[config.mk]
export PLATFORM = asap7
export DESIGN_NAME = pipeline_hazard_ctrl_flat
export DESIGN_NICKNAME = d
export VERILOG_FILES = /design/src/rtl/pipeline_hazard_ctrl_pkg.sv /design/src/rtl/pipeline_hazard_ctrl_if.sv /design/src/rtl/pipeline_hazard_ctrl_fwd_select.sv /design/src/rtl/pipeline_hazard_ctrl.sv /design/src/flat_wrapper.sv
export SDC_FILE = /design/constraint.sdc
export NUM_CORES = 1
export LEC_CHECK = 0
export BUFFER_PORTS_ARGS = -buffer_cell BUFx2_ASAP7_75t_R
export CORE_ASPECT_RATIO = 1.5
export CORE_MARGIN = 3
export CORE_UTILIZATION = 35
export CORNER = BC
export DETAILED_ROUTE_END_ITERATION = 12
export PLACE_DENSITY = 0.67
export SLEW_MARGIN = 15
export SYNTH_ARGS = -nofsm -noshare
export SYNTH_HDL_FRONTEND = slang
export SYNTH_SLANG_ARGS = --single-unit
[constraint.sdc]
# times in ps, capacitances in fF
create_clock -name clk -period 346 [get_ports clk]
set_clock_uncertainty 5 [all_clocks]
set_input_delay 17.3 -clock clk [delete_from_list [all_inputs] [get_ports clk]]
set_output_delay 17.3 -clock clk [all_outputs]
set_load 2 [all_outputs]
[src/rtl/pipeline_hazard_ctrl_pkg.sv]
// Shared types for the pipeline hazard controller: forwarding encodings,
// FSM states and the shadow-stage records tracked for EX, MEM and WB.
package pipe_ctrl_pkg;

  localparam int unsigned REG_W = 5;

  typedef enum logic [1:0] {
    FWD_RF    = 2'b00,
    FWD_MEMWB = 2'b01,
    FWD_EXMEM = 2'b10
  } fwd_sel_e;

  typedef enum logic {
    ST_RUN      = 1'b0,
    ST_MEM_WAIT = 1'b1
  } ctrl_state_e;

  typedef struct packed {
    logic             valid;
    logic [REG_W-1:0] rd;
    logic             reg_write;
    logic             mem_read;
    logic             mem_write;
  } stage_t;

  typedef struct packed {
    stage_t           ctl;
    logic [REG_W-1:0] rs1;
    logic [REG_W-1:0] rs2;
  } ex_stage_t;

endpackage

[src/rtl/pipeline_hazard_ctrl_if.sv]
// Bundle between the pipeline datapath and the hazard controller.
interface pipeline_hazard_ctrl_if #(
  parameter int unsigned CNT_W = 32
);
  import pipe_ctrl_pkg::*;

  logic             id_valid;
  logic [REG_W-1:0] id_rs1;
  logic [REG_W-1:0] id_rs2;
  logic [REG_W-1:0] id_rd;
  logic             id_use_rs1;
  logic             id_use_rs2;
  logic             id_reg_write;
  logic             id_mem_read;
  logic             id_mem_write;
  logic             ex_branch_taken;
  logic             mem_ready;

  logic             pc_en;
  logic             ifid_en;
  logic             idex_en;
  logic             exmem_en;
  logic             memwb_en;
  logic             ifid_flush;
  logic             idex_flush;
  logic             pc_sel_branch;
  logic [1:0]       fwd_a;
  logic [1:0]       fwd_b;
  logic [CNT_W-1:0] stall_cnt;
  logic [CNT_W-1:0] flush_cnt;
  logic             mem_err;

  modport master (
    output id_valid, id_rs1, id_rs2, id_rd, id_use_rs1, id_use_rs2,
           id_reg_write, id_mem_read, id_mem_write, ex_branch_taken, mem_ready,
    input  pc_en, ifid_en, idex_en, exmem_en, memwb_en, ifid_flush, idex_flush,
           pc_sel_branch, fwd_a, fwd_b, stall_cnt, flush_cnt, mem_err
  );

  modport slave (
    input  id_valid, id_rs1, id_rs2, id_rd, id_use_rs1, id_use_rs2,
           id_reg_write, id_mem_read, id_mem_write, ex_branch_taken, mem_ready,
    output pc_en, ifid_en, idex_en, exmem_en, memwb_en, ifid_flush, idex_flush,
           pc_sel_branch, fwd_a, fwd_b, stall_cnt, flush_cnt, mem_err
  );

endinterface

[src/rtl/pipeline_hazard_ctrl_fwd_select.sv]
// Forwarding select for one ALU operand; the younger MEM producer beats WB.
module fwd_select
  import pipe_ctrl_pkg::*;
(
  input  logic [REG_W-1:0] src,
  input  logic             mem_wr,
  input  logic [REG_W-1:0] mem_rd,
  input  logic             wb_wr,
  input  logic [REG_W-1:0] wb_rd,
  output logic [1:0]       sel_c
);

  logic mem_hit;
  logic wb_hit;

  // x0 is hardwired zero, so it never takes a forwarded value
  assign mem_hit = mem_wr && (mem_rd != '0) && (mem_rd == src);
  assign wb_hit  = wb_wr  && (wb_rd  != '0) && (wb_rd  == src);

  always_comb begin
    sel_c = FWD_RF;
    if (mem_hit) begin
      sel_c = FWD_EXMEM;
    end else if (wb_hit) begin
      sel_c = FWD_MEMWB;
    end
  end

endmodule

[src/rtl/pipeline_hazard_ctrl.sv]
// Hazard/sequencing controller for the 5-stage core: stalls, flushes,
// forwarding selects, memory-wait freeze with timeout, and perf counters.
module pipeline_hazard_ctrl
  import pipe_ctrl_pkg::*;
#(
  parameter int unsigned CNT_W       = 32,
  parameter int unsigned MEM_TIMEOUT = 16
) (
  input logic                   clk,
  input logic                   reset,
  pipeline_hazard_ctrl_if.slave bus
);

  localparam int unsigned WAIT_W = $clog2(MEM_TIMEOUT + 1);
  localparam logic [WAIT_W-1:0] WAIT_MAX = WAIT_W'(MEM_TIMEOUT);

  ex_stage_t   ex_q, id_entry;
  stage_t      mem_q, wb_q;
  ctrl_state_e state_q, state_d;
  logic [WAIT_W-1:0] wait_q, wait_d;
  logic        err_q, err_d;
  logic [CNT_W-1:0] stall_q, flush_q;

  logic       freeze_c, branch_flush_c, load_use_c, rs1_hit_c, rs2_hit_c;
  logic [4:0] en_c;
  logic       ifid_flush_c, idex_flush_c, pc_sel_c;
  logic [1:0] fwd_a_c, fwd_b_c;
  logic       unused_wb_mem;

  assign freeze_c       = mem_q.valid & (mem_q.mem_read | mem_q.mem_write) & ~bus.mem_ready;
  assign branch_flush_c = bus.ex_branch_taken & ex_q.ctl.valid & ~freeze_c;
  assign rs1_hit_c      = bus.id_use_rs1 & (bus.id_rs1 == ex_q.ctl.rd);
  assign rs2_hit_c      = bus.id_use_rs2 & (bus.id_rs2 == ex_q.ctl.rd);
  assign load_use_c     = ~freeze_c & ~branch_flush_c & ex_q.ctl.valid & ex_q.ctl.mem_read &
                          (ex_q.ctl.rd != '0) & bus.id_valid & (rs1_hit_c | rs2_hit_c);

  // Enables ordered {pc, ifid, idex, exmem, memwb}; priority freeze > branch > load-use
  always_comb begin
    en_c         = 5'b11111;
    ifid_flush_c = 1'b0;
    idex_flush_c = 1'b0;
    pc_sel_c     = 1'b0;
    if (freeze_c) begin
      en_c = 5'b00000;
    end else if (branch_flush_c) begin
      ifid_flush_c = 1'b1;
      idex_flush_c = 1'b1;
      pc_sel_c     = 1'b1;
    end else if (load_use_c) begin
      en_c         = 5'b00111;
      idex_flush_c = 1'b1;
    end
  end

  always_comb begin
    id_entry               = '0;
    id_entry.ctl.valid     = bus.id_valid;
    id_entry.ctl.rd        = bus.id_rd;
    id_entry.ctl.reg_write = bus.id_reg_write;
    id_entry.ctl.mem_read  = bus.id_mem_read;
    id_entry.ctl.mem_write = bus.id_mem_write;
    id_entry.rs1           = bus.id_rs1;
    id_entry.rs2           = bus.id_rs2;
  end

  // Shadow pipeline advances in lockstep with the real one; frozen during memory wait
  always_ff @(posedge clk or negedge reset) begin
    if (!reset) begin
      ex_q  <= '0;
      mem_q <= '0;
      wb_q  <= '0;
    end else if (!freeze_c) begin
      wb_q  <= mem_q;
      mem_q <= ex_q.ctl;
      ex_q  <= idex_flush_c ? '0 : id_entry;
    end
  end

  assign unused_wb_mem = wb_q.mem_read | wb_q.mem_write;

  fwd_select u_fwd_a (
    .src    (ex_q.rs1),
    .mem_wr (mem_q.valid & mem_q.reg_write),
    .mem_rd (mem_q.rd),
    .wb_wr  (wb_q.valid & wb_q.reg_write),
    .wb_rd  (wb_q.rd),
    .sel_c  (fwd_a_c)
  );

  fwd_select u_fwd_b (
    .src    (ex_q.rs2),
    .mem_wr (mem_q.valid & mem_q.reg_write),
    .mem_rd (mem_q.rd),
    .wb_wr  (wb_q.valid & wb_q.reg_write),
    .wb_rd  (wb_q.rd),
    .sel_c  (fwd_b_c)
  );

  always_ff @(posedge clk or negedge reset) begin
    if (!reset) begin
      state_q <= ST_RUN;
      wait_q  <= '0;
      err_q   <= 1'b0;
    end else begin
      state_q <= state_d;
      wait_q  <= wait_d;
      err_q   <= err_d;
    end
  end

  // Wait counter includes the cycle the freeze is first seen in RUN
  always_comb begin
    state_d = state_q;
    wait_d  = wait_q;
    err_d   = err_q;
    unique case (state_q)
      ST_RUN: begin
        if (freeze_c) begin
          state_d = ST_MEM_WAIT;
          wait_d  = WAIT_W'(1);
        end
      end
      ST_MEM_WAIT: begin
        if (bus.mem_ready) begin
          state_d = ST_RUN;
        end else if (wait_q != WAIT_MAX) begin
          wait_d = wait_q + 1'b1;
        end
      end
      default: state_d = ST_RUN;
    endcase
    if ((state_d == ST_MEM_WAIT) && (wait_d == WAIT_MAX)) begin
      err_d = 1'b1;
    end
  end

  always_ff @(posedge clk or negedge reset) begin
    if (!reset) begin
      stall_q <= '0;
      flush_q <= '0;
    end else begin
      if ((freeze_c || load_use_c) && (stall_q != '1)) begin
        stall_q <= stall_q + 1'b1;
      end
      if (branch_flush_c && (flush_q != '1)) begin
        flush_q <= flush_q + 1'b1;
      end
    end
  end

  assign bus.pc_en         = en_c[4];
  assign bus.ifid_en       = en_c[3];
  assign bus.idex_en       = en_c[2];
  assign bus.exmem_en      = en_c[1];
  assign bus.memwb_en      = en_c[0];
  assign bus.ifid_flush    = ifid_flush_c;
  assign bus.idex_flush    = idex_flush_c;
  assign bus.pc_sel_branch = pc_sel_c;
  assign bus.fwd_a         = fwd_a_c;
  assign bus.fwd_b         = fwd_b_c;
  assign bus.stall_cnt     = stall_q;
  assign bus.flush_cnt     = flush_q;
  assign bus.mem_err       = err_q;

endmodule

[src/flat_wrapper.sv]
// flat-port wrapper written by rule: the top's interface ports become plain ports
module pipeline_hazard_ctrl_flat import pipe_ctrl_pkg::*;
#(
  parameter int unsigned CNT_W       = 32,
  parameter int unsigned MEM_TIMEOUT = 16
)
  (clk, reset, bus_id_valid, bus_id_rs1, bus_id_rs2, bus_id_rd, bus_id_use_rs1, bus_id_use_rs2, bus_id_reg_write, bus_id_mem_read, bus_id_mem_write, bus_ex_branch_taken, bus_mem_ready, bus_pc_en, bus_ifid_en, bus_idex_en, bus_exmem_en, bus_memwb_en, bus_ifid_flush, bus_idex_flush, bus_pc_sel_branch, bus_fwd_a, bus_fwd_b, bus_stall_cnt, bus_flush_cnt, bus_mem_err);
  pipeline_hazard_ctrl_if #(.CNT_W(CNT_W)) bus_i ();
  input logic clk;
  input logic reset;
  input wire logic [$bits(bus_i.id_valid)-1:0] bus_id_valid;
  input wire logic [$bits(bus_i.id_rs1)-1:0] bus_id_rs1;
  input wire logic [$bits(bus_i.id_rs2)-1:0] bus_id_rs2;
  input wire logic [$bits(bus_i.id_rd)-1:0] bus_id_rd;
  input wire logic [$bits(bus_i.id_use_rs1)-1:0] bus_id_use_rs1;
  input wire logic [$bits(bus_i.id_use_rs2)-1:0] bus_id_use_rs2;
  input wire logic [$bits(bus_i.id_reg_write)-1:0] bus_id_reg_write;
  input wire logic [$bits(bus_i.id_mem_read)-1:0] bus_id_mem_read;
  input wire logic [$bits(bus_i.id_mem_write)-1:0] bus_id_mem_write;
  input wire logic [$bits(bus_i.ex_branch_taken)-1:0] bus_ex_branch_taken;
  input wire logic [$bits(bus_i.mem_ready)-1:0] bus_mem_ready;
  output wire logic [$bits(bus_i.pc_en)-1:0] bus_pc_en;
  output wire logic [$bits(bus_i.ifid_en)-1:0] bus_ifid_en;
  output wire logic [$bits(bus_i.idex_en)-1:0] bus_idex_en;
  output wire logic [$bits(bus_i.exmem_en)-1:0] bus_exmem_en;
  output wire logic [$bits(bus_i.memwb_en)-1:0] bus_memwb_en;
  output wire logic [$bits(bus_i.ifid_flush)-1:0] bus_ifid_flush;
  output wire logic [$bits(bus_i.idex_flush)-1:0] bus_idex_flush;
  output wire logic [$bits(bus_i.pc_sel_branch)-1:0] bus_pc_sel_branch;
  output wire logic [$bits(bus_i.fwd_a)-1:0] bus_fwd_a;
  output wire logic [$bits(bus_i.fwd_b)-1:0] bus_fwd_b;
  output wire logic [$bits(bus_i.stall_cnt)-1:0] bus_stall_cnt;
  output wire logic [$bits(bus_i.flush_cnt)-1:0] bus_flush_cnt;
  output wire logic [$bits(bus_i.mem_err)-1:0] bus_mem_err;
  assign bus_i.id_valid = bus_id_valid;
  assign bus_i.id_rs1 = bus_id_rs1;
  assign bus_i.id_rs2 = bus_id_rs2;
  assign bus_i.id_rd = bus_id_rd;
  assign bus_i.id_use_rs1 = bus_id_use_rs1;
  assign bus_i.id_use_rs2 = bus_id_use_rs2;
  assign bus_i.id_reg_write = bus_id_reg_write;
  assign bus_i.id_mem_read = bus_id_mem_read;
  assign bus_i.id_mem_write = bus_id_mem_write;
  assign bus_i.ex_branch_taken = bus_ex_branch_taken;
  assign bus_i.mem_ready = bus_mem_ready;
  assign bus_pc_en = bus_i.pc_en;
  assign bus_ifid_en = bus_i.ifid_en;
  assign bus_idex_en = bus_i.idex_en;
  assign bus_exmem_en = bus_i.exmem_en;
  assign bus_memwb_en = bus_i.memwb_en;
  assign bus_ifid_flush = bus_i.ifid_flush;
  assign bus_idex_flush = bus_i.idex_flush;
  assign bus_pc_sel_branch = bus_i.pc_sel_branch;
  assign bus_fwd_a = bus_i.fwd_a;
  assign bus_fwd_b = bus_i.fwd_b;
  assign bus_stall_cnt = bus_i.stall_cnt;
  assign bus_flush_cnt = bus_i.flush_cnt;
  assign bus_mem_err = bus_i.mem_err;
  pipeline_hazard_ctrl #(.CNT_W(CNT_W), .MEM_TIMEOUT(MEM_TIMEOUT)) u_core (.clk(clk), .reset(reset), .bus(bus_i));
endmodule
==> key figures, run 1 <==
Outcome
  • Status: complete, no violations

Drt
  • DRT Wirelength: 1790 µm
  • Vias/cell: 5.92
  • DR pass1 iterations: 4
  • Routed wire per std cell: 1.91 µm
  • Via Count: 5539
  • Initial DRC Count: 117
  • DRC: 0
  • Post-DRT Antenna Nets: 0

Logic synthesis
  • Yosys cell types: 38
  • Synth top area cells: DFFASRHQNx1 49%, XNOR2x2 8.9%, INVx1 5.4%
  • Cell count after synthesis: 551
  • Synth area leader: DFFASRHQNx1
  • Synthesized cell area: 82.7 µm²
  • Yosys reg bits: 106
  • Synth top area share: 0.486
  • Avg Inst Size Synth: 0.150 µm²
  • Yosys Warn Count: 1
  • Register area share after synthesis: 0.486

Finish
  • N_diodes: 0
  • Sequential cell area: 40.2 µm²
  • Area delta synth->final: 23.8%
  • Final Util: 0.447
  • Cell area after layout: 102 µm²
  • NumNets Final: 821
  • Share of cells above drive strength 1: 0.361
  • Final std cells w/o fill: 936
  • Filler cells: 1196
  • Most frequent cells in the layout: 147 x BUFx2, 106 x DFFASRHQNx1, 106 x TIEHIx1, 103 x INVx1, 46 x XNOR2x2
  • Multi-input logic area: 36.1 µm²
  • Most common library cell in the layout ignoring fill and taps: BUFx2

Timing
  • Worst-Margin Slew: 114 ps
  • Fin worst setup slack: 49.3 ps
  • Setup TNS: 0 ps
  • Endpoints failing setup: 0
  • Max Freq: 3.37 GHz
  • Final Hold Viols: 0
  • Unrepaired setup endpoints after global routing: false
  • Slew Limit Fails: 0
  • Tcrit/Tclk final: 0.857
  • Hold slack final: 0.532 ps
  • Tmin final: 297 ps
  • Relative slew margins: 0.642

Floorplan
  • Initial Util: 0.361
  • Die Area: 460 µm²
  • Die height: 24.8 µm
  • I/O pins: 102
  • CORE AREA: 229 µm²
  • DIE WIDTH: 18.5 µm
  • Row count: 68

Hold path
  • Hold Crit Class: input port to async pin

Clock network
  • Clock network latency to the later pin of the worst-skew pair: 51 ps
  • H-Tree Depth: 3
  • TritonCTS clock tree: built
  • CTS sink cnt: 106
  • Clk buf depth: 2
  • Total CTS buffers: 9
  • Postcts setup bufs: 0
  • Hold_buf cts: 43
  • Root buf cell: BUFx4
  • Post-CTS Resized: 0
  • Clock-pin transition on the worst setup and hold timing paths: 23 ps

Place
  • Gpl congestion: 0.547
  • Place WS: 51.8 ps
  • Cell Area, Placed: 97.4 µm²
  • I/O Buffers: 101
  • Dpl hpwl: 1390 µm
  • Placed insts: 876

Worst setup path
  • Crit Path Max Fanout: 15
  • Critical path capture point type: register
  • CP arrival: 329 ps
  • Crit path launch type: register
  • Worst EP required: 378 ps
  • Critical path type: register to register

Pwr
  • P_int: 1.04 mW
  • Net switching power: 0.584 mW
  • Sw frac: 0.361
  • Reg power frac: 0.426
  • Total power: 1.62 mW
  • Peak supply drop: 0.00373 V
  • Clock Power Share: 0.164
  • Comb pwr share: 0.411
  • Leak: 53.5 nW
  • P per Cell Area: 15800 nW/µm²

Global route
  • Vias in the first global route: 5244
  • First-pass GRT wire length: 2790 µm
  • All-Layer GR Usage: 0.0475
  • Grt ovf: 0
  • Largest net degree at the start of global routing: 38

Run
  • MaxCap Viol Count: 0
-- flip-flops by register name, indices dropped and copies added, names as in the netlist --
signal,cells
u_core.wb_q,7
u_core.mem_q,9
u_core.state_q,1
u_core.bus.flush_cnt,32
u_core.bus.mem_err,1
u_core.ex_q,19
u_core.bus.stall_cnt,32
u_core.wait_q,5
-- cell usage after synthesis --
library cell and n:
NAND3x2 1, OR2x2 9, OR5x1 10, NOR2x2 1, AND5x1 5, XNOR2x1 14, INVx1 103, AND4x1 4
OR3x1 35, AO22x2 1, OR4x1 26, AND3x2 2, AND2x2 21, NAND2x1 14, OR4x2 1, OA21x2 19
OR2x4 1, AOI21x1 10, AO32x1 1, INVx2 1, XNOR2x2 46, AO221x1 1, TIEHIx1 1, BUFx2 19
XOR2x2 12, DFFASRHQNx1 106, AOI211x1 2, AO21x1 22, AO21x2 1, AOI22x1 1, BUFx3 1, NAND2x2 2
OR3x2 5, AND3x1 20, BUFx6f 2, OAI21x1 14, NOR2x1 16, NOR3x1 1
-- worst max-delay path, cell delays in order, from the launching register on --
cell and delay [ps]:
DFFASRHQNx1 59, OR4x1 31, OR3x2 33, OR4x1 36, OAI21x1 42, OR2x2 38
OR4x2 21, XNOR2x1 15
-- layer usage --
metal	wire length, µm	GRT usage	vias to the layer above
M7	0	0	-
M6	0	0	0
M5	74	0.0171	0
M4	191	0.0238	65
M3	918	0.101	239
M2	607	0.0891	3095
M1	-	-	2140
-- layout make-up --
cell class | instances | share of cell area
tie cells | 106 | 0.0453
flip-flops and latches | 106 | 0.392
inverters | 104 | 0.0446
clock buffers | 12 | 0.0142
clock inverters | 3 | 0.00256
well taps | 136 | 0.0387
repair buffers | 151 | 0.109
multi-input cells | 318 | 0.353
-- kinds of logic after synthesis --
family,share of synthesized area
AOI/OAI and AO/OA,0.0928
and+or+nand+nor,0.202
buffers and inverters,0.0765
DFF,0.486
other,0.000529
xor gates and xnor gates,0.142
-- final timing paths --
path	from	to	slack, ps	cells after the start
min reg2reg	u_core.bus.mem_err	u_core.bus.mem_err	33	1
min	reset	u_core.mem_q[1]	0.5	4
min in group clk	bus_id_rd[0]	u_core.ex_q[13]	4	5
max in group asynchronous	reset	u_core.state_q	287	4
max reg2reg	u_core.bus.flush_cnt[7]	u_core.bus.flush_cnt[25]	49	7
max	u_core.bus.flush_cnt[7]	u_core.bus.flush_cnt[25]	49	7
-- power by group through the flow --
stage	Sequential [mW]	Clock, mW	Combinational (mW)
finish	0.690	0.265	0.666
global route	0.701	0.282	0.700
CTS	0.692	0.271	0.671
detailed placement	0.705	0	0.659
global placement	0.703	0	0.656
floorplan	0.676	0	0.567
No activity file was read; power rests on OpenSTA's default activity.
==> inputs of run 2 (changes only) <==
- CORE_UTILIZATION: 35 -> 50
- CTS_CLUSTER_SIZE: not set -> 10
- GPL_ROUTABILITY_DRIVEN: not set -> 0
- PLACE_DENSITY: 0.67 -> 0.85
==> run 2 against run 1 <==
Critical path depth did not move. Core utilization increased by 19 points. Worst hold slack better by 3.5 ps. First-iteration DRC count grew 15%. Setup slack worse by 3.8 ps.
==> key figures, run 2 (same netlist as run 1, synthesis figures left out) <==
Outcome
  • Status: complete, no violations

Worst setup path
  • CP Buf/Inv Count: 0
  • R2r endpoint: u_core.bus.flush_cnt[25]
  • CP max stage cell: DFFASRHQNx1
  • Worst EP required: 376 ps
  • R2r setup slk: 46 ps
  • Critical path type: register to register
  • Crit-path cells: OR4x1, OR3x2, OR4x1, OAI21x1, OR2x2, OR4x2, XNOR2x1
  • R2r startpoint: u_core.bus.flush_cnt[7]
  • Critical path capture point type: register
  • Cell mode on critical path: OR4x1
  • Crit path launch type: register
  • CP delay by family, top: simple AND/OR/NAND/NOR gates
  • CP arrival: 331 ps
  • Crit path from: u_core.bus.flush_cnt[7]
  • Crit Path Max Fanout: 15
  • Crit path capture: u_core.bus.flush_cnt[25]
  • Worst r2r path cells: 7
  • Cell depth of the worst setup path: 7
  • Max incr delay on CP: 59 ps

Timing
  • Worst-Margin Slew: 125 ps
  • Relative slew margins: 0.610
  • Tmin final: 300 ps
  • Tcrit/Tclk final: 0.868
  • Unrepaired setup endpoints after global routing: false
  • Max Freq: 3.33 GHz
  • Final Hold Viols: 0
  • Slew Limit Fails: 0
  • Endpoints failing setup: 0
  • Setup TNS: 0 ps
  • Fin worst setup slack: 45.5 ps

Clock network
  • H-Tree Depth: 3
  • CTS sink cnt: 106
  • Root buf cell: BUFx4
  • Clock network latency to the later pin of the worst-skew pair: 51 ps
  • Total CTS buffers: 9
  • Clock-pin transition on the worst setup and hold timing paths: 23 ps
  • Clk buf depth: 2
  • TritonCTS clock tree: built

Global route
  • Grt ovf: 0
  • Largest net degree at the start of global routing: 46
  • Vias in the first global route: 5264
  • All-Layer GR Usage: 0.0589
  • First-pass GRT wire length: 2760 µm

Finish
  • Most common library cell in the layout ignoring fill and taps: BUFx2
  • Filler cells: 822
  • Area delta synth->final: 22.6%
  • NumNets Final: 819
  • Share of cells above drive strength 1: 0.360
  • N_diodes: 0
  • Final std cells w/o fill: 913
  • Most frequent cells in the layout: 145 x BUFx2, 106 x DFFASRHQNx1, 106 x TIEHIx1, 103 x INVx1, 46 x XNOR2x2

Hold path
  • Hold Crit Class: input port to register

Drt
  • DRC: 0
  • M2 Wirelength: 533 µm
  • Via Count: 5659
  • M3 routed wirelength: 940 µm
  • DR WL M4: 196 µm
  • DR pass1 iterations: 4
  • DRT Wirelength: 1750 µm
  • Vias/cell: 6.20
  • Routed wire per std cell: 1.91 µm
  • Initial DRC Count: 134
  • Post-DRT Antenna Nets: 0

Floorplan
  • Die height: 21.7 µm
  • CORE AREA: 160 µm²
  • Row count: 57
  • Initial Util: 0.515
  • Die Area: 359 µm²
  • I/O pins: 102
  • DIE WIDTH: 16.5 µm

Pwr
  • Leak: 53.1 nW
  • P per Cell Area: 15800 nW/µm²
  • Peak supply drop: 0.00504 V
  • Total power: 1.61 mW

Place
  • Dpl hpwl: 1360 µm
  • Place WS: 51.8 ps
  • I/O Buffers: 101
  • Placed insts: 854

Run
  • MaxCap Viol Count: 0
==> run 2: changes by cell type in the layout (fill, tap and decap cells not counted), sizes merged <==
cell  delta
INV      +2
BUF      -3
==> run 2: per-stage QoR <==
step / instance area (µm²) / utilization / hold slack [ps]
2_1_floorplan: 87.3 / - / -4.60
3_3_place_gp: 96.6 / 0.602 / 25.9
3_5_place_dp: 96.6 / 0.602 / 25.2
4_1_cts: 101 / 0.632 / 2.46
5_1_grt: 101 / 0.632 / 2.60
6_report: 101 / 0.632 / 3.99
==> run 2: worst min-delay path by stage <==
| stage | start | endpoint | cells past startpoint |
|---|---|---|---|
| 2_1_floorplan | reset | u_core.bus.flush_cnt[0] | 0 |
| 3_3_place_gp | reset | u_core.bus.flush_cnt[8] | 1 |
| 3_5_place_dp | reset | u_core.bus.flush_cnt[5] | 1 |
| 4_1_cts | bus_id_rd[0] | u_core.ex_q[13] | 5 |
| 5_1_grt | bus_id_mem_write | u_core.ex_q[10] | 5 |
| 6_report | bus_id_mem_write | u_core.ex_q[10] | 5 |
==> run 2: timing repair <==
item | 4_1_cts | 5_1_grt
hold endpoints to repair | 44 | 0
setup buffers | 0 | 0
resized for setup | 0 | 0
hold buffers | 43 | 0
==> run 2: area by class of cell <==
type,count,area (µm²),area share
sequential,106,40.2,0.396
multi-input combinational,318,36.1,0.356
timing repair buffer,149,10.9,0.108
tie,106,4.64,0.0457
inverter,104,4.56,0.0450
tap,114,3.32,0.0328
clock buffer,11,1.17,0.0115
clock inverter,5,0.452,0.00446
==> run 2: power breakdown <==
| part | total, mW | switching, mW | leakage [nW] | internal, mW |
|---|---|---|---|---|
| clock | 0.247 | 0.158 | 1.22 | 0.0891 |
| combinational | 0.665 | 0.287 | 39.7 | 0.379 |
| sequential | 0.693 | 0.148 | 12.1 | 0.545 |
| total | 1.61 | 0.592 | 53.1 | 1.01 |
==> run 2: worst reg2reg max path: cells and delay by family, from the launching register on <==
family / cells / stage delay [ps]
AO/OA/AOI/OAI: 1 / 45
XOR/XNOR: 1 / 16
flip-flops: 1 / 59
AND/OR/NAND/NOR: 5 / 162
==> run 2: per-layer routing <==
layer	vias to the layer above	track usage	part of all wire
M3	352	0.129	0.54
M2	3100	0.114	0.31
M7	-	0	0
M4	67	0.0219	0.11
M5	0	0.0199	0.042
M6	0	0	0
M1	2140	-	-
